`src/rtl/pipeline_control_unit.sv`:
```
// Pipeline hazard/flow controller: load-use stalls, branch flushes, halt drain
// and debug single-step, plus a count of cycles in which the PC advanced.
module pipeline_control_unit #(
  parameter int NB           = 5,
  parameter int DRAIN_CYCLES = 4
) (
  input  logic          clk,
  input  logic          reset,
  input  logic          mem_read_2_3,
  input  logic [NB-1:0] rt_2_3,
  input  logic [NB-1:0] rs_1_2,
  input  logic [NB-1:0] rt_1_2,
  input  logic          branch_taken,
  input  logic          halt_decoded,
  input  logic          step_mode,
  input  logic          step_req,
  output logic          pc_enable,
  output logic          if_id_write,
  output logic          flush_if_id,
  output logic          flush_id_ex,
  output logic          flush_ex_mem,
  output logic          halted,
  output logic [31:0]   cycle_count,
  output logic [1:0]    state_dbg
);

  localparam logic [1:0] RUN       = 2'd0;
  localparam logic [1:0] STEP_WAIT = 2'd1;
  localparam logic [1:0] DRAIN     = 2'd2;
  localparam logic [1:0] HALTED    = 2'd3;

  localparam logic [3:0] DRAIN_LOAD = 4'(DRAIN_CYCLES);

  logic [1:0]  state_q, state_d;
  logic [3:0]  drain_q, drain_d;
  logic        step_prev_q;
  logic [31:0] cycle_q;
  logic        load_use;
  logic        step_rise;
  logic        apply_run;

  assign load_use  = mem_read_2_3 & (rt_2_3 != '0) &
                     ((rt_2_3 == rs_1_2) | (rt_2_3 == rt_1_2));
  // step_req is a level; one step is granted per rising edge while step_mode=1.
  assign step_rise = step_req & ~step_prev_q;

  always_comb begin
    pc_enable    = 1'b0;
    if_id_write  = 1'b0;
    flush_if_id  = 1'b0;
    flush_id_ex  = 1'b0;
    flush_ex_mem = 1'b0;
    state_d      = state_q;
    drain_d      = drain_q;
    apply_run    = 1'b0;

    case (state_q)
      RUN: begin
        if (step_mode && !step_rise) state_d = STEP_WAIT;
        else                         apply_run = 1'b1;
      end
      STEP_WAIT: begin
        if (!step_mode)     state_d = RUN;
        else if (step_rise) apply_run = 1'b1;
      end
      DRAIN: begin
        flush_if_id = 1'b1;
        drain_d     = drain_q - 4'd1;
        if (drain_q <= 4'd1) state_d = HALTED;
      end
      default: begin
        state_d = HALTED;
      end
    endcase

    // Normal flow rules; branch outranks halt, halt outranks the load-use stall.
    if (apply_run) begin
      if (branch_taken) begin
        pc_enable    = 1'b1;
        if_id_write  = 1'b1;
        flush_if_id  = 1'b1;
        flush_id_ex  = 1'b1;
        flush_ex_mem = 1'b1;
      end else if (halt_decoded) begin
        flush_if_id = 1'b1;
        drain_d     = DRAIN_LOAD;
      end else if (load_use) begin
        flush_id_ex = 1'b1;
      end else begin
        pc_enable   = 1'b1;
        if_id_write = 1'b1;
      end
      if (!branch_taken && halt_decoded) state_d = DRAIN;
      else if (step_mode)                state_d = STEP_WAIT;
      else                               state_d = RUN;
    end
  end

  always_ff @(posedge clk) begin
    if (!reset) begin
      state_q     <= RUN;
      drain_q     <= 4'd0;
      step_prev_q <= 1'b0;
      cycle_q     <= 32'd0;
    end else begin
      state_q     <= state_d;
      drain_q     <= drain_d;
      step_prev_q <= step_req;
      if (pc_enable) cycle_q <= cycle_q + 32'd1;
    end
  end

  assign halted      = (state_q == HALTED);
  assign cycle_count = cycle_q;
  assign state_dbg   = state_q;

endmodule

```
`config.mk`:
```
export PLATFORM = ihp-sg13g2
export DESIGN_NAME = pipeline_control_unit
export DESIGN_NICKNAME = d
export VERILOG_FILES = /design/src/rtl/pipeline_control_unit.sv
export SDC_FILE = /design/constraint.sdc
export NUM_CORES = 1
export LEC_CHECK = 0
export BUFFER_PORTS_ARGS = -buffer_cell sg13g2_buf_4
export CAP_MARGIN = 15
export CORE_ASPECT_RATIO = 0.7
export CORE_MARGIN = 20
export CORE_UTILIZATION = 49
export CTS_CLUSTER_SIZE = 4
export DETAILED_ROUTE_END_ITERATION = 10
export PLACE_DENSITY = 0.74
export SLEW_MARGIN = 15
export SYNTH_ARGS = -nofsm -noshare
export SYNTH_HDL_FRONTEND = slang
export SYNTH_SLANG_ARGS = --single-unit
export TNS_END_PERCENT = 20
```
`constraint.sdc`:
```
create_clock -name clk -period 1.26 [get_ports clk]
set_input_delay 0.126 -clock clk [delete_from_list [all_inputs] [get_ports clk]]
set_output_delay 0.126 -clock clk [all_outputs]
set_load 0.1 [all_outputs]
```
`ihp-sg13g2_excerpts/config.mk`:
```
# From ihp-sg13g2/config.mk (excerpt)
# The design's config.mk overrides what is set with ?=.
export DONT_USE_CELLS += \
sg13g2_lgcp_1 \
sg13g2_sighold \
sg13g2_slgcp_1 \
sg13g2_dfrbp_2
export IO_PLACER_V ?= Metal2
export IO_PLACER_H ?= Metal3
export MIN_ROUTING_LAYER    ?= Metal2
export MAX_ROUTING_LAYER    ?= Metal5
```
`ihp-sg13g2_excerpts/tech.lef`:
```
# From ihp-sg13g2/lef/sg13g2_tech.lef (excerpt)
LAYER Metal2
  TYPE ROUTING ;
  DIRECTION VERTICAL ;
  PITCH 0.48 ;
  WIDTH 0.20 ;
END Metal2
LAYER Metal3
  TYPE ROUTING ;
  DIRECTION HORIZONTAL ;
  PITCH 0.42 ;
  WIDTH 0.20 ;
END Metal3
LAYER Metal4
  TYPE ROUTING ;
  DIRECTION VERTICAL ;
  PITCH 0.48 ;
  WIDTH 0.20 ;
END Metal4
LAYER Metal5
  TYPE ROUTING ;
  DIRECTION HORIZONTAL ;
  PITCH 0.42 ;
  WIDTH 0.20 ;
END Metal5
# From ihp-sg13g2/lef/sg13g2_stdcell.lef (excerpt)
SITE CoreSite
  CLASS CORE ;
  SIZE 0.48 BY 3.78 ;
END CoreSite
```
`ihp-sg13g2_excerpts/setRC.tcl`:
```
# From ihp-sg13g2/setRC.tcl (excerpt)
# Resistance in kohm and capacitance in pF, per um of wire. Final timing uses extracted values instead.
set_layer_rc -layer Metal2 -resistance 2.53519E-03 -capacitance 1.69121E-04
set_layer_rc -layer Metal3 -resistance 1.54329E-03 -capacitance 1.82832E-04
set_layer_rc -layer Metal4 -resistance 6.31424E-04 -capacitance 1.66454E-04
set_layer_rc -layer Metal5 -resistance 6.84051E-04 -capacitance 8.57431E-05
set_wire_rc -signal -resistance 2.07259E-03 -capacitance 1.73072E-04
set_wire_rc -clock -resistance 2.48603E-03 -capacitance 1.44812E-04
```
`ihp-sg13g2_excerpts/cells.lib`:
```
/* Excerpt of the cell library that the flow read, with its values unchanged. It holds, for a
   selection of cell families, the type with the most total area after synthesis of run 1. Some
   cells of the worst setup path after synthesis of run 1 are included. Delay tables are given for
   some arcs of that path, cut to the rows and columns near its slews and loads. Of an arc's
   conditions, only those that set its delay on the path are kept. The other tables are samples, cut
   to their first index points. Other cells, attributes and tables are omitted. */
/* ihp-sg13g2/lib/sg13g2_stdcell_typ_1p20V_25C.lib */
library (sg13g2_stdcell_typ_1p20V_25C) {
  delay_model : table_lookup;
  capacitive_load_unit (1,pf);
  leakage_power_unit : "1pW";
  time_unit : "1ns";
  voltage_unit : "1V";
  nom_temperature : 25;
  nom_voltage : 1.2;
  operating_conditions (sg13g2_stdcell_typ_1p20V_25C) {
    process : 1;
    temperature : 25;
    voltage : 1.2;
  }
  lu_table_template (TIMING_DELAY_7x7ds1) {
    variable_1 : input_net_transition;
    variable_2 : total_output_net_capacitance;
  }
  power_lut_template (passive_POWER_7x1ds1) {
    variable_1 : input_transition_time;
  }
  cell (sg13g2_a21oi_1) {
    area : 9.072;
    cell_leakage_power : 114.477;
    pin (Y) {
      direction : "output";
      function : "!((A1*A2)+B1)";
      max_capacitance : 0.3;
    }
    pin (A1) {
      direction : "input";
      capacitance : 0.00301392;
      rise_capacitance : 0.00298592;
      fall_capacitance : 0.00304192;
    }
    pin (A2) {
      direction : "input";
      capacitance : 0.00304949;
      rise_capacitance : 0.00309582;
      fall_capacitance : 0.00300316;
    }
    pin (B1) {
      direction : "input";
      capacitance : 0.00287829;
      rise_capacitance : 0.0029488;
      fall_capacitance : 0.00280779;
    }
  }
  cell (sg13g2_a221oi_1) {
    area : 14.5152;
    pin (Y) {
      direction : "output";
      function : "!((A1*A2)+(B1*B2)+C1)";
      max_capacitance : 0.3;
      timing () {
        related_pin : "B1";
        timing_sense : negative_unate;
        timing_type : combinational;
        when : "(A1 * !A2 * B2 * !C1)";
        cell_rise (TIMING_DELAY_7x7ds1) {
          index_1 ("0.0186, 0.0966");
          index_2 ("0.001, 0.0234, 0.039");
          values ( \
            "0.0954356, 0.296232, 0.433787", \
            "0.122105, 0.32595, 0.464102" \
          );
        }
      }
    }
    pin (A1) {
      direction : "input";
      capacitance : 0.00296655;
      rise_capacitance : 0.00294125;
      fall_capacitance : 0.00299185;
    }
    pin (A2) {
      direction : "input";
      capacitance : 0.00300247;
      rise_capacitance : 0.00305076;
      fall_capacitance : 0.00295419;
    }
    pin (B1) {
      direction : "input";
      capacitance : 0.00292453;
      rise_capacitance : 0.00291621;
      fall_capacitance : 0.00293285;
    }
    pin (B2) {
      direction : "input";
      capacitance : 0.00302059;
      rise_capacitance : 0.00308525;
      fall_capacitance : 0.00295594;
    }
    pin (C1) {
      direction : "input";
      capacitance : 0.0028559;
      rise_capacitance : 0.00293337;
      fall_capacitance : 0.00277843;
    }
  }
  cell (sg13g2_buf_2) {
    area : 9.072;
    pin (X) {
      direction : "output";
      function : "A";
      max_capacitance : 0.6;
      timing () {
        related_pin : "A";
        timing_sense : positive_unate;
        timing_type : combinational;
        cell_fall (TIMING_DELAY_7x7ds1) {
          index_1 ("0.0186, 0.0966");
          index_2 ("0.001, 0.0468, 0.078");
          values ( \
            "0.0610477, 0.122568, 0.157706", \
            "0.0973287, 0.160149, 0.195372" \
          );
        }
      }
    }
    pin (A) {
      direction : "input";
      capacitance : 0.00261926;
      rise_capacitance : 0.002663;
      fall_capacitance : 0.00257552;
    }
  }
  cell (sg13g2_buf_4) {
    area : 14.5152;
    pin (X) {
      direction : "output";
      function : "A";
      max_capacitance : 1.2;
      timing () {
        related_pin : "A";
        timing_sense : positive_unate;
        timing_type : combinational;
        cell_fall (TIMING_DELAY_7x7ds1) {
          index_1 ("0.0186, 0.0966");
          index_2 ("0.001, 0.0936");
          values ( \
            "0.0624446, 0.126646", \
            "0.0998451, 0.165055" \
          );
        }
      }
    }
    pin (A) {
      direction : "input";
      capacitance : 0.00370215;
      rise_capacitance : 0.0038592;
      fall_capacitance : 0.00354511;
    }
  }
  cell (sg13g2_dfrbpq_1) {
    area : 48.9888;
    cell_leakage_power : 510.516;
    pin (Q) {
      direction : "output";
      function : "IQ";
      max_capacitance : 0.3;
      timing () {
        related_pin : "CLK";
        timing_sense : non_unate;
        timing_type : rising_edge;
        cell_fall (TIMING_DELAY_7x7ds1) {
          index_1 ("0.0186, 0.0966");
          index_2 ("0.0648, 0.108");
          values ( \
            "0.300859, 0.396453", \
            "0.338701, 0.434144" \
          );
        }
      }
    }
    pin (CLK) {
      direction : "input";
      capacitance : 0.00276968;
      rise_capacitance : 0.00296935;
      fall_capacitance : 0.00253673;
      internal_power () {
        rise_power (passive_POWER_7x1ds1) {
          index_1 ("0.0186, 0.0966, 0.174");
          values ( \
            "0.0110468, 0.0106605, 0.0106869" \
          );
        }
      }
    }
    pin (D) {
      direction : "input";
      capacitance : 0.00141962;
      rise_capacitance : 0.00140953;
      fall_capacitance : 0.00142972;
    }
    pin (RESET_B) {
      direction : "input";
      capacitance : 0.00508666;
      rise_capacitance : 0.00509659;
      fall_capacitance : 0.00507838;
    }
    ff (IQ,IQN) {
      clear : "RESET_B'";
      clocked_on : "CLK";
      next_state : "D";
    }
  }
  cell (sg13g2_inv_1) {
    area : 5.4432;
    pin (Y) {
      direction : "output";
      function : "!(A)";
      max_capacitance : 0.3;
      timing () {
        related_pin : "A";
        timing_sense : negative_unate;
        timing_type : combinational;
        cell_rise (TIMING_DELAY_7x7ds1) {
          index_1 ("0.0186, 0.0966, 0.174");
          index_2 ("0.0648, 0.108");
          values ( \
            "0.199515, 0.318905", \
            "0.243951, 0.363448", \
            "0.285953, 0.405855" \
          );
        }
      }
    }
    pin (A) {
      direction : "input";
      capacitance : 0.00286745;
      rise_capacitance : 0.0029192;
      fall_capacitance : 0.00281571;
    }
  }
  cell (sg13g2_o21ai_1) {
    area : 9.072;
    cell_leakage_power : 126.64;
    pin (Y) {
      direction : "output";
      function : "!((A1+A2)*B1)";
      max_capacitance : 0.3;
      timing () {
        related_pin : "B1";
        timing_sense : negative_unate;
        timing_type : combinational;
        when : "(!A1 * A2)";
        cell_fall (TIMING_DELAY_7x7ds1) {
          index_1 ("0.0966, 0.174, 0.3294");
          index_2 ("0.001, 0.0234");
          values ( \
            "0.0513187, 0.164905", \
            "0.0623565, 0.198658", \
            "0.0764785, 0.250706" \
          );
        }
      }
    }
    pin (A1) {
      direction : "input";
      capacitance : 0.00337155;
      rise_capacitance : 0.00346418;
      fall_capacitance : 0.00327892;
    }
    pin (A2) {
      direction : "input";
      capacitance : 0.0033406;
      rise_capacitance : 0.00352754;
      fall_capacitance : 0.00315366;
    }
    pin (B1) {
      direction : "input";
      capacitance : 0.00320963;
      rise_capacitance : 0.00329962;
      fall_capacitance : 0.00311964;
    }
  }
  cell (sg13g2_or2_1) {
    area : 9.072;
    pin (X) {
      direction : "output";
      function : "(A+B)";
      max_capacitance : 0.3;
      timing () {
        related_pin : "A";
        timing_sense : positive_unate;
        timing_type : combinational;
        cell_fall (TIMING_DELAY_7x7ds1) {
          index_1 ("0.174, 0.3294");
          index_2 ("0.001, 0.0234");
          values ( \
            "0.142595, 0.209748", \
            "0.172335, 0.242905" \
          );
        }
      }
    }
    pin (A) {
      direction : "input";
      capacitance : 0.00246875;
      rise_capacitance : 0.0024593;
      fall_capacitance : 0.00247819;
    }
    pin (B) {
      direction : "input";
      capacitance : 0.00229712;
      rise_capacitance : 0.00234896;
      fall_capacitance : 0.00224527;
    }
  }
  cell (sg13g2_or3_1) {
    area : 12.7008;
    cell_leakage_power : 121.923;
    pin (X) {
      direction : "output";
      function : "(A+B+C)";
      max_capacitance : 0.3;
    }
    pin (A) {
      direction : "input";
      capacitance : 0.00259423;
      rise_capacitance : 0.00260481;
      fall_capacitance : 0.00258366;
    }
    pin (B) {
      direction : "input";
      capacitance : 0.00252763;
      rise_capacitance : 0.00256438;
      fall_capacitance : 0.00249088;
    }
    pin (C) {
      direction : "input";
      capacitance : 0.00240308;
      rise_capacitance : 0.00249939;
      fall_capacitance : 0.00230678;
    }
  }
  cell (sg13g2_xor2_1) {
    area : 14.5152;
    cell_leakage_power : 184.817;
    pin (X) {
      direction : "output";
      function : "(A^B)";
      max_capacitance : 0.3;
    }
    pin (A) {
      direction : "input";
      capacitance : 0.00574527;
      rise_capacitance : 0.00581365;
      fall_capacitance : 0.00567688;
    }
    pin (B) {
      direction : "input";
      capacitance : 0.00513561;
      rise_capacitance : 0.00521677;
      fall_capacitance : 0.00505445;
    }
  }
}
```
== Use of the excerpt's cells after synthesis of run 1 ==
Cells by type
  dfrbpq_1: count 39, area 1910.6 sq um
  or3_1: count 28, area 355.6 sq um
  o21ai_1: count 35, area 317.5 sq um
  a21oi_1: count 33, area 299.4 sq um
  xor2_1: count 12, area 174.2 sq um
  inv_1: count 6, area 32.7 sq um
  buf_2: count 2, area 18.1 sq um
  or2_1: count 2, area 18.1 sq um
  a221oi_1: count 1, area 14.5 sq um
  buf_4: count 1, area 14.5 sq um
  other types (21): count 101, area 1059.6 sq um
  total: count 260, area 4214.8 sq um

== Worst setup path after synthesis of run 1, arc by arc ==
No wires, ideal clock.
Launch
  path type: register to output
  clock arrival at the launching flip-flop: 0.0000 ns
Arc by arc
  dfrbpq_1: arc CLK->Q, edges rise->fall, input slew 0.0000 ns, load capacitance 0.1072 pF, cell delay 0.3856 ns, output arrival 0.3856 ns
  or2_1: arc A->X, edges fall->fall, input slew 0.3288 ns, load capacitance 0.0088 pF, cell delay 0.1968 ns, output arrival 0.5825 ns
  a221oi_1: arc B1->Y, edges fall->rise, input slew 0.0512 ns, load capacitance 0.0137 pF, cell delay 0.2212 ns, output arrival 0.8037 ns
  o21ai_1: arc B1->Y, edges rise->fall, input slew 0.2396 ns, load capacitance 0.0058 pF, cell delay 0.1008 ns, output arrival 0.9045 ns
  buf_4: arc A->X, edges fall->fall, input slew 0.0812 ns, load capacitance 0.0369 pF, cell delay 0.1177 ns, output arrival 1.0222 ns
  buf_2: arc A->X, edges fall->fall, input slew 0.0441 ns, load capacitance 0.0341 pF, cell delay 0.1177 ns, output arrival 1.1399 ns
  inv_1: arc A->Y, edges fall->rise, input slew 0.0640 ns, load capacitance 0.1023 pF, cell delay 0.3291 ns, output arrival 1.4689 ns
  buf_1: arc A->X, edges rise->rise, input slew 0.4177 ns, load capacitance 0.1000 pF, cell delay 0.4285 ns, output arrival 1.8974 ns
At the end point
  data arrival time: 1.8974 ns
  data required time: 1.1340 ns
  path slack: -0.7634 ns

==> impl_metrics.py, run 1 <==
metrics = {
    "worst_setup_path": {
        "timing.critical_path.cells": "and4_1 > and4_1 > and4_2 > buf_8 > nand3_1 > or3_1 > a21oi_2",
        "crit_path_start_kind": "register",
        "critical_path_class": "reg2reg",
        "r2r_end": "cycle_count[29]",
        "rrSetupSlack_ns": -0.11,
        "worstSetupEndpointType": "register",
        "path_buf_inv": 1,
        "crit_arrival_ns": 1.47,
        "cp_slowest_cell": "and4_2",
        "cpMostUsedCell": "and4_1",
        "r2r-start": "cycle_count[1]",
        "crit_fanout": 6,
        "required_ns": 1.36,
        "critPathTopFamily": "simple AND/OR/NAND/NOR gates",
        "cpPeakStageDelay_ns": 0.23,
        "r2r_cells": 7,
    },
    "grt": {
        "overflow": 0,
        "grt_pass1_vias": 2388,
        "antenna_found_initial": 0,
        "grt_max_degree": 9,
        "grt_pass1_wl_um": 15600,
        "grtUsageTotal": 0.0775,
    },
    "route": {
        "routed_wl_um": 10100,
        "drtPass1Iterations": 4,
        "routed-via-count": 2359,
        "detail_route.wl_per_cell_um": 23.9,
        "drc": 0,
        "viasPerCell": 5.56,
        "drt_iter0_markers": 138,
        "ant_nets": 0,
    },
    "synth": {
        "syn_area_per_cell_sq_um": 16.2,
        "netlist_instances": 260,
        "synth.distinct_cells": 31,
        "ys.warnings.count": 1,
        "synth.cell_area_sq_um": 4210,
        "ys_seq_elements": 39,
        "yosysSeqAreaShare": 0.453,
    },
    "sta": {
        "skew_ns": 0.00714,
        "grt_setup_unrepaired": "yes",
        "slew_headroom": 0.890,
        "fmax_ghz": 0.732,
        "fin_setup_tns_ns": -0.723,
        "report.final.slew_viol_count": 0,
        "drv_fanout": 0,
        "min_period_ns": 1.37,
        "hold_viol": 0,
        "setup_ws_ns": -0.107,
        "tightest_slew_ns": 0.277,
        "period_share": 1.08,
        "setup_viol": 16,
    },
    "pwr": {
        "p_leak_nw": 161,
        "power_density_nw_per_um2": 449,
        "peakVddDrop_mv": 15.2,
    },
    "finish": {
        "syn2layout_area_growth_pct": 46.3,
        "stdcell_area_sq_um": 6170,
        "drive_gt1_frac": 0.290,
        "nNetsFinal": 441,
        "filler_cell_count": 343,
        "diodes": 0,
    },
    "place": {
        "port_buffers": 61,
        "dp.final_hpwl_um": 7990,
        "gp_congestion": 0.497,
        "post_dp_cell_area_sq_um": 5730,
    },
    "floorplan": {
        "die_area_sq_um": 17700,
        "placementRows": 19,
        "initial_core_util": 0.532,
        "tap_cells": 0,
        "die_w_um": 151,
        "die_h_um": 118,
        "core-area_sq_um": 7930,
        "num_io_pins": 62,
    },
    "clock_tree": {
        "cts_sinks": 39,
        "cts-root-buf": "buf_4",
        "clk_pin_slew_ns": 0.04,
        "cts_tree": "done",
        "htree_levels": 3,
        "hold_buffers": 0,
        "cts_buffer_depth": 2,
        "numCtsBuffers": 9,
        "clock_latency_ns": 0.23,
    },
    "status": {
        "violations": "setup timing",
        "status": "finished, violations left",
    },
    "worst_hold_path": {
        "hold_start": "step_req",
        "min_to": "step_prev_q",
        "hold_depth": 2,
        "hold_class": "in2reg",
    },
    "job": {
        "maxCapViolations": 0,
    },
}
[registers in the layout, indices dropped and copies added (netlist names)]
name         cells
cycle_count     32
state_dbg        2
drain_q          4
step_prev_q      1
[repair_timing]
action | 4_1_cts | 5_1_grt
endpoints found under the setup margin | 15 | 33
gates cloned | 0 | 0
pin swaps | 5 | 8
setup buffers | 4 | 3
gates resized for setup | 13 | 19
[layout make-up]
cell class,instances,area (sq um),area share
clock buffer,15,174,0.0283
clock inverter,1,5.44,0.000883
inverter,6,45.4,0.00736
multi-input combinational,200,2120,0.343
sequential,39,1950,0.315
tie,39,283,0.0459
timing repair buffer,124,1590,0.259
[Yosys cell counts]
| cell type | number | area, sq um |
|---|---|---|
| and2_2 | 1 | 10.9 |
| a22oi_1 | 1 | 10.8 |
| o21ai_1 | 35 | 318 |
| and4_2 | 1 | 16.3 |
| buf_1 | 5 | 36.3 |
| or4_1 | 2 | 29.0 |
| xnor2_1 | 3 | 43.5 |
| and2_1 | 15 | 136 |
| buf_2 | 2 | 18.1 |
| buf_8 | 5 | 118 |
| nand3b_1 | 2 | 25.4 |
| dlygate4sd2_1 | 1 | 14.5 |
| nor3_1 | 4 | 36.3 |
| mux2_1 | 2 | 36.3 |
| dfrbpq_1 | 39 | 1910 |
| nand3_1 | 11 | 99.8 |
| xor2_1 | 12 | 174 |
| nand2_1 | 16 | 116 |
| nor2_1 | 10 | 72.6 |
| buf_4 | 1 | 14.5 |
| a21oi_1 | 33 | 299 |
| nand4_1 | 7 | 76.2 |
| or3_1 | 28 | 356 |
| or2_1 | 2 | 18.1 |
| inv_1 | 6 | 32.7 |
| and3_1 | 4 | 50.8 |
| nor2b_1 | 1 | 9.07 |
| nand2b_1 | 3 | 27.2 |
| tiehi | 1 | 7.26 |
| a221oi_1 | 1 | 14.5 |
| and4_1 | 6 | 87.1 |
[how the worst max path moves through the flow]
stage / startpoint / end / slack (ns) / cells past startpoint
6_report: cycle_count[1] / cycle_count[29] / -0.11 / 7
4_1_cts: cycle_count[1] / cycle_count[29] / -0.08 / 7
5_1_grt: cycle_count[1] / cycle_count[29] / -0.17 / 7
3_5_place_dp: cycle_count[4] / cycle_count[29] / -0.10 / 7
2_1_floorplan: cycle_count[0] / cycle_count[24] / -0.30 / 8
3_3_place_gp: cycle_count[4] / cycle_count[26] / -0.02 / 7
[stage by stage]
stage / hold WS, ns / utilization / instances / setup slack (ns) / total power, mW
after floorplan: 0.213 / - / 298 / -0.304 / 1.97
after global placement: 0.288 / 0.723 / 402 / -0.0157 / 2.11
after detailed placement: 0.310 / 0.723 / 402 / -0.102 / 2.12
after CTS: 0.0719 / 0.763 / 422 / -0.0765 / 2.76
after global routing: 0.0641 / 0.778 / 424 / -0.167 / 2.86
final: 0.0832 / 0.778 / 424 / -0.107 / 2.77
[placed cells by master (no fill, tap or decap), drive strengths merged, types with 3 or more instances in the layout]
cell / netlist / layout
dfrbpq: 39 / 39
inv: 6 / 7
nand3: 11 / 11
nor2: 10 / 10
and2: 16 / 16
and3: 4 / 4
a21oi: 33 / 33
nor3: 4 / 4
nand2: 16 / 16
and4: 7 / 7
buf: 13 / 139
xnor2: 3 / 3
xor2: 12 / 12
nand2b: 3 / 3
nand4: 7 / 7
tiehi: 1 / 39
o21ai: 35 / 35
or3: 28 / 28
[routing by layer]
layer   up-vias  GRT usage  routed length, um
Metal1     1250          -                  -
Metal2     1055      0.185               5310
Metal3       54      0.130               4590
Metal4        0          0                228
Metal5        -          0                  0
[power by group]
group	internal [mW]	switching [mW]
clock	0.318	0.298
sequential	1.70	0.0113
combinational	0.190	0.251
total	2.21	0.560
[worst register-to-register path, stage delays in order, from the launching register on]
cell	delay (ns)
dfrbpq_2	0.19
and4_1	0.18
and4_1	0.19
and4_2	0.23
buf_8	0.10
nand3_1	0.10
or3_1	0.18
a21oi_2	0.08
[cell families after synthesis]
family | Yosys count | synth area share
other | 1 | 0.00172
flip-flops | 39 | 0.453
XOR/XNOR | 15 | 0.0517
AND/OR/NAND/NOR | 113 | 0.277
AO/OA/AOI/OAI | 70 | 0.152
multiplexers | 2 | 0.00861
buffers and inverters | 20 | 0.0555
Note: power is estimated with default switching activity, not from simulation.
==> run 2: changes to the inputs <==
- CTS_BUF_LIST: unset -> sg13g2_buf_4 sg13g2_buf_8 sg13g2_buf_16
- RECOVER_POWER: unset -> 100
==> run 2 against run 1 <==
  * Combinational power shrank 2%
  * Clock skew up 0.0011 ns
  * Critical path depth stayed put
  * The flow still finishes with violations (setup timing)
  * Via count decreased by 0.51%
  * Global-route usage increased by 0.068 points
  * Critical path type unchanged
  * Worst setup slack got worse by 0.0028 ns
  * Largest cell class unchanged
  * Clock power fell by 4.9%
==> impl_metrics.py, run 2 (synthesized netlist as in run 1, its figures left out) <==
metrics = {
    "finish": {
        "stdcell_area_sq_um": 5920,
        "nNetsFinal": 444,
        "mostFrequentLayoutCell": "buf_1",
        "final_cells": 427,
        "syn2layout_area_growth_pct": 40.5,
        "post-route-util": 0.747,
        "diodes": 0,
        "drive_gt1_frac": 0.213,
        "final_cell_mix": "81 x buf_1, 39 x tiehi, 36 x buf_4",
        "largest_register_ffs": 32,
    },
    "clock_tree": {
        "clock_latency_ns": 0.23,
        "cts-root-buf": "buf_4",
        "cts_buffer_depth": 2,
        "cts_sinks": 39,
        "numCtsBuffers": 9,
        "cts_tree": "done",
        "clk_pin_slew_ns": 0.05,
        "htree_levels": 3,
        "hold_buffers": 0,
    },
    "route": {
        "drt_iter0_markers": 103,
        "detail_route.wl_per_cell_um": 23.7,
        "drc": 0,
        "ant_nets": 0,
        "dr_wl_metal4_um": 238,
        "wl_metal2_um": 5260,
        "viasPerCell": 5.50,
        "drtPass1Iterations": 4,
        "top_layer_used": "Metal5",
        "routed_wl_um": 10100,
        "routed-wl-metal3_um": 4590,
        "routed-via-count": 2347,
    },
    "worst_setup_path": {
        "critical_path_class": "reg2reg",
        "r2r_cells": 7,
        "required_ns": 1.36,
        "crit_fanout": 4,
        "r2r-start": "cycle_count[1]",
        "crit_arrival_ns": 1.47,
        "crit_path_start_kind": "register",
        "worstSetupEndpointType": "register",
        "r2r_end": "cycle_count[24]",
        "rrSetupSlack_ns": -0.11,
    },
    "grt": {
        "grt_pass1_wl_um": 15700,
        "overflow": 0,
        "antenna_found_initial": 0,
        "grtUsageTotal": 0.0782,
        "grt_max_degree": 9,
        "grt_pass1_vias": 2399,
    },
    "sta": {
        "hold_viol": 0,
        "fin_hold_ws_ns": 0.0819,
        "setup_ws_ns": -0.110,
        "fmax_ghz": 0.730,
        "setup_viol": 14,
        "min_period_ns": 1.37,
        "period_share": 1.09,
        "grt_setup_unrepaired": "yes",
        "report.final.slew_viol_count": 0,
        "tightest_slew_ns": 0.435,
        "slew_headroom": 0.827,
        "fin_setup_tns_ns": -0.742,
        "skew_ns": 0.00825,
        "drv_fanout": 0,
    },
    "floorplan": {
        "placementRows": 19,
        "die_area_sq_um": 17700,
        "die_h_um": 118,
        "core-area_sq_um": 7930,
        "tap_cells": 0,
        "die_w_um": 151,
        "initial_core_util": 0.532,
        "num_io_pins": 62,
    },
    "place": {
        "port_buffers": 61,
        "gp_congestion": 0.497,
        "dp.final_hpwl_um": 7990,
        "dp_slack_ns": -0.102,
        "post_dp_cell_area_sq_um": 5730,
        "dp.cells": 402,
    },
    "status": {
        "violations": "setup timing",
        "status": "finished, violations left",
    },
    "job": {
        "maxCapViolations": 0,
    },
    "worst_hold_path": {
        "hold_class": "in2reg",
        "hold_start": "step_req",
        "min_to": "step_prev_q",
        "hold_depth": 2,
    },
    "pwr": {
        "fin_total_pwr_mw": 2.73,
        "peakVddDrop_mv": 9.35,
        "p_leak_nw": 164,
        "power_density_nw_per_um2": 461,
    },
}
[run 2: cell count changes in the layout (fill, tap and decap cells not counted)]
cell	change
buf_8	-1
nand2_1	-2
buf_4	-34
buf_1	+31
nand2_2	+2
inv_1	+6
buf_2	+1
[run 2: power breakdown]
part	internal [mW]	total [mW]	switching (mW)
sequential	1.70	1.71	0.0108
clock	0.279	0.586	0.307
combinational	0.180	0.430	0.250
[run 2: worst max-delay path, cell delays in order, from the launching register on]
cell      delay, ns
dfrbpq_2       0.19
and4_1         0.18
and4_1         0.19
and4_2         0.22
buf_1          0.09
nand4_1        0.14
or3_1          0.17
a21oi_2        0.07
[run 2: timing repair]
action,4_1_cts,5_1_grt
setup buffers,7,4
pin swaps,5,13
endpoints found under the hold margin,0,0
setup endpoints to repair,15,33
resized for setup,16,18
[run 2: worst max path at each step]
| stage | from | to | slack (ns) | cells past startpoint |
|---|---|---|---|---|
| 6_report | cycle_count[1] | cycle_count[24] | -0.11 | 7 |
| 2_1_floorplan | cycle_count[0] | cycle_count[24] | -0.30 | 8 |
| 4_1_cts | cycle_count[1] | cycle_count[24] | -0.08 | 7 |
| 5_1_grt | cycle_count[1] | cycle_count[29] | -0.20 | 7 |
| 3_3_place_gp | cycle_count[4] | cycle_count[26] | -0.02 | 7 |
| 3_5_place_dp | cycle_count[4] | cycle_count[29] | -0.10 | 7 |
[run 2: area by class of cell]
cell class,instances,area (sq um)
inverters,6,45.4
multi-input cells,200,2120
clock buffers,9,131
clock inverters,7,38.1
tie cells,39,283
flip-flops and latches,39,1950
fillers,374,2010
repair buffers,127,1360
[run 2: routing by layer]
layer / vias to the layer above / global-route usage
Metal1: 1256 / -
Metal2: 1042 / 0.188
Metal3: 47 / 0.130
Metal4: 2 / 0
Metal5: - / 0
==> run 3: changes to the inputs <==
- GPL_TIMING_DRIVEN: unset -> 0
- PLACE_DENSITY: 0.74 -> unset
- PLACE_DENSITY_LB_ADDON: unset -> 0.3
==> run 3 against run 2 <==
  * The flow still finishes with violations (setup timing)
  * Worst setup slack worse by 0.22 ns
  * Sequential power about the same
  * Sequential cell count unchanged
  * Core utilization up 3.4 points
  * Count of clock-buffer cells in the layout unchanged
  * Largest power group unchanged
  * Global-route usage up 0.51 points
  * Power up 4.3%
  * Die area unchanged
  * First-iteration DRC count up 32%
==> impl_metrics.py, run 3 (synthesized netlist as in run 1, its figures left out) <==
metrics = {
    "status": {
        "status": "finished, violations left",
        "violations": "setup timing",
    },
    "pwr": {
        "peakVddDrop_mv": 3.23,
        "p_leak_nw": 160,
        "power_density_nw_per_um2": 460,
    },
    "worst_setup_path": {
        "required_ns": 1.36,
        "crit_fanout": 4,
        "r2r-start": "cycle_count[8]",
        "crit_start": "cycle_count[8]",
        "worstSetupEndpointType": "register",
        "r2r_end": "cycle_count[30]",
        "rrSetupSlack_ns": -0.33,
        "crit_arrival_ns": 1.70,
        "critical_path_class": "reg2reg",
        "crit_path_start_kind": "register",
        "r2r_cells": 8,
    },
    "sta": {
        "setup_ws_ns": -0.333,
        "fin_hold_ws_ns": 0.0677,
        "period_share": 1.26,
        "drv_fanout": 0,
        "tightest_slew_ns": 0.442,
        "report.final.slew_viol_count": 0,
        "slew_headroom": 0.824,
        "skew_ns": 0.00893,
        "hold_viol": 0,
        "setup_viol": 30,
        "grt_setup_unrepaired": "yes",
        "min_period_ns": 1.59,
        "fmax_ghz": 0.628,
    },
    "route": {
        "routed-wl-metal3_um": 4860,
        "drtPass1Iterations": 4,
        "drt_iter0_markers": 136,
        "ant_nets": 0,
        "drc": 0,
        "detail_route.wl_per_cell_um": 26.9,
        "routed_wl_um": 11100,
        "dr_wl_metal4_um": 672,
        "viasPerCell": 5.99,
        "routed-via-count": 2475,
        "wl_metal2_um": 5540,
    },
    "floorplan": {
        "tap_cells": 0,
        "die_area_sq_um": 17700,
        "die_h_um": 118,
        "core-area_sq_um": 7930,
        "die_w_um": 151,
        "initial_core_util": 0.532,
        "num_io_pins": 62,
        "placementRows": 19,
    },
    "finish": {
        "nNetsFinal": 430,
        "post-route-util": 0.781,
        "final_cell_mix": "55 x buf_1, 43 x buf_4, 39 x tiehi",
        "largest_register_ffs": 32,
        "final_cells": 413,
        "syn2layout_area_growth_pct": 46.9,
        "diodes": 0,
        "drive_gt1_frac": 0.245,
        "filler_cell_count": 334,
        "mostFrequentLayoutCell": "buf_1",
    },
    "clock_tree": {
        "numCtsBuffers": 9,
        "cts-root-buf": "buf_4",
        "cts_sinks": 39,
        "clock_latency_ns": 0.23,
        "cts_buffer_depth": 2,
        "htree_levels": 3,
        "clk_pin_slew_ns": 0.04,
        "cts_tree": "done",
    },
    "place": {
        "port_buffers": 61,
        "dp.final_hpwl_um": 7630,
        "dp.cells": 371,
        "gp_congestion": 0.507,
    },
    "grt": {
        "grt_pass1_wl_um": 16500,
        "grt_pass1_vias": 2425,
        "overflow": 0,
        "antenna_found_initial": 0,
        "grtUsageTotal": 0.0833,
        "grt_max_degree": 9,
    },
    "worst_hold_path": {
        "hold_depth": 2,
        "min_to": "step_prev_q",
        "hold_start": "step_req",
        "hold_class": "in2reg",
    },
    "job": {
        "maxCapViolations": 0,
    },
}
-- run 3: power breakdown --
part	internal, mW	switching, mW
registers	1.70	0.0111
clock network	0.279	0.304
logic	0.274	0.276
-- run 3: per-layer routing --
layer   share of wire  global-route usage  vias up
Metal2           0.50               0.211     1130
Metal1              -                   -     1229
Metal5         0.0043                   0        -
Metal3           0.44               0.131      112
Metal4          0.060                   0        4
-- run 3: cell type report --
cell class / count / area (sq um) / area share
Clock buffer: 9 / 131 / 0.0211
Sequential cell: 39 / 1940 / 0.314
Multi-Input combinational cell: 200 / 2130 / 0.344
Tie cell: 39 / 283 / 0.0457
Inverter: 6 / 45.4 / 0.00732
Buffer: 12 / 298 / 0.0481
Clock inverter: 7 / 38.1 / 0.00615
Timing Repair Buffer: 101 / 1330 / 0.214
-- run 3: worst max-delay path: stages (launching register included) --
cell and delay [ns]:
dfrbpq_2 0.20, and4_2 0.20, and4_2 0.21, and4_2 0.21
buf_8 0.09, buf_2 0.09, nand3_1 0.14, o21ai_1 0.23
a21oi_2 0.09
-- run 3: what timing repair did --
action | CTS | global route
gates resized for setup | 49 | 27
hold buffers | 0 | 0
hold endpoints to repair | 0 | 0
cloned | 0 | 0
setup endpoints to repair | 34 | 35
setup buffers | 19 | 12
pin swaps | 25 | 22
-- run 3: stage by stage --
stage               setup WS, ns  total power [mW]  cell area, sq um  TNS [ns]
finish                    -0.333              2.85              6190     -3.96
global route              -0.364              2.93              6190     -5.99
CTS                       -0.226              2.83              6230     -3.20
detailed placement        -0.742              2.10              5510    -14.96
global placement          -0.253              2.08              5430     -4.67
floorplan                 -0.304              1.97              4540     -3.63
-- run 3: worst max path at each step --
| stage | cells after the start | endpoint |
|---|---|---|
| 2_1_floorplan | 8 | cycle_count[24] |
| 3_3_place_gp | 9 | pc_enable |
| 3_5_place_dp | 11 | cycle_count[24] |
| 4_1_cts | 9 | cycle_count[31] |
| 5_1_grt | 8 | cycle_count[30] |
| 6_report | 8 | cycle_count[30] |
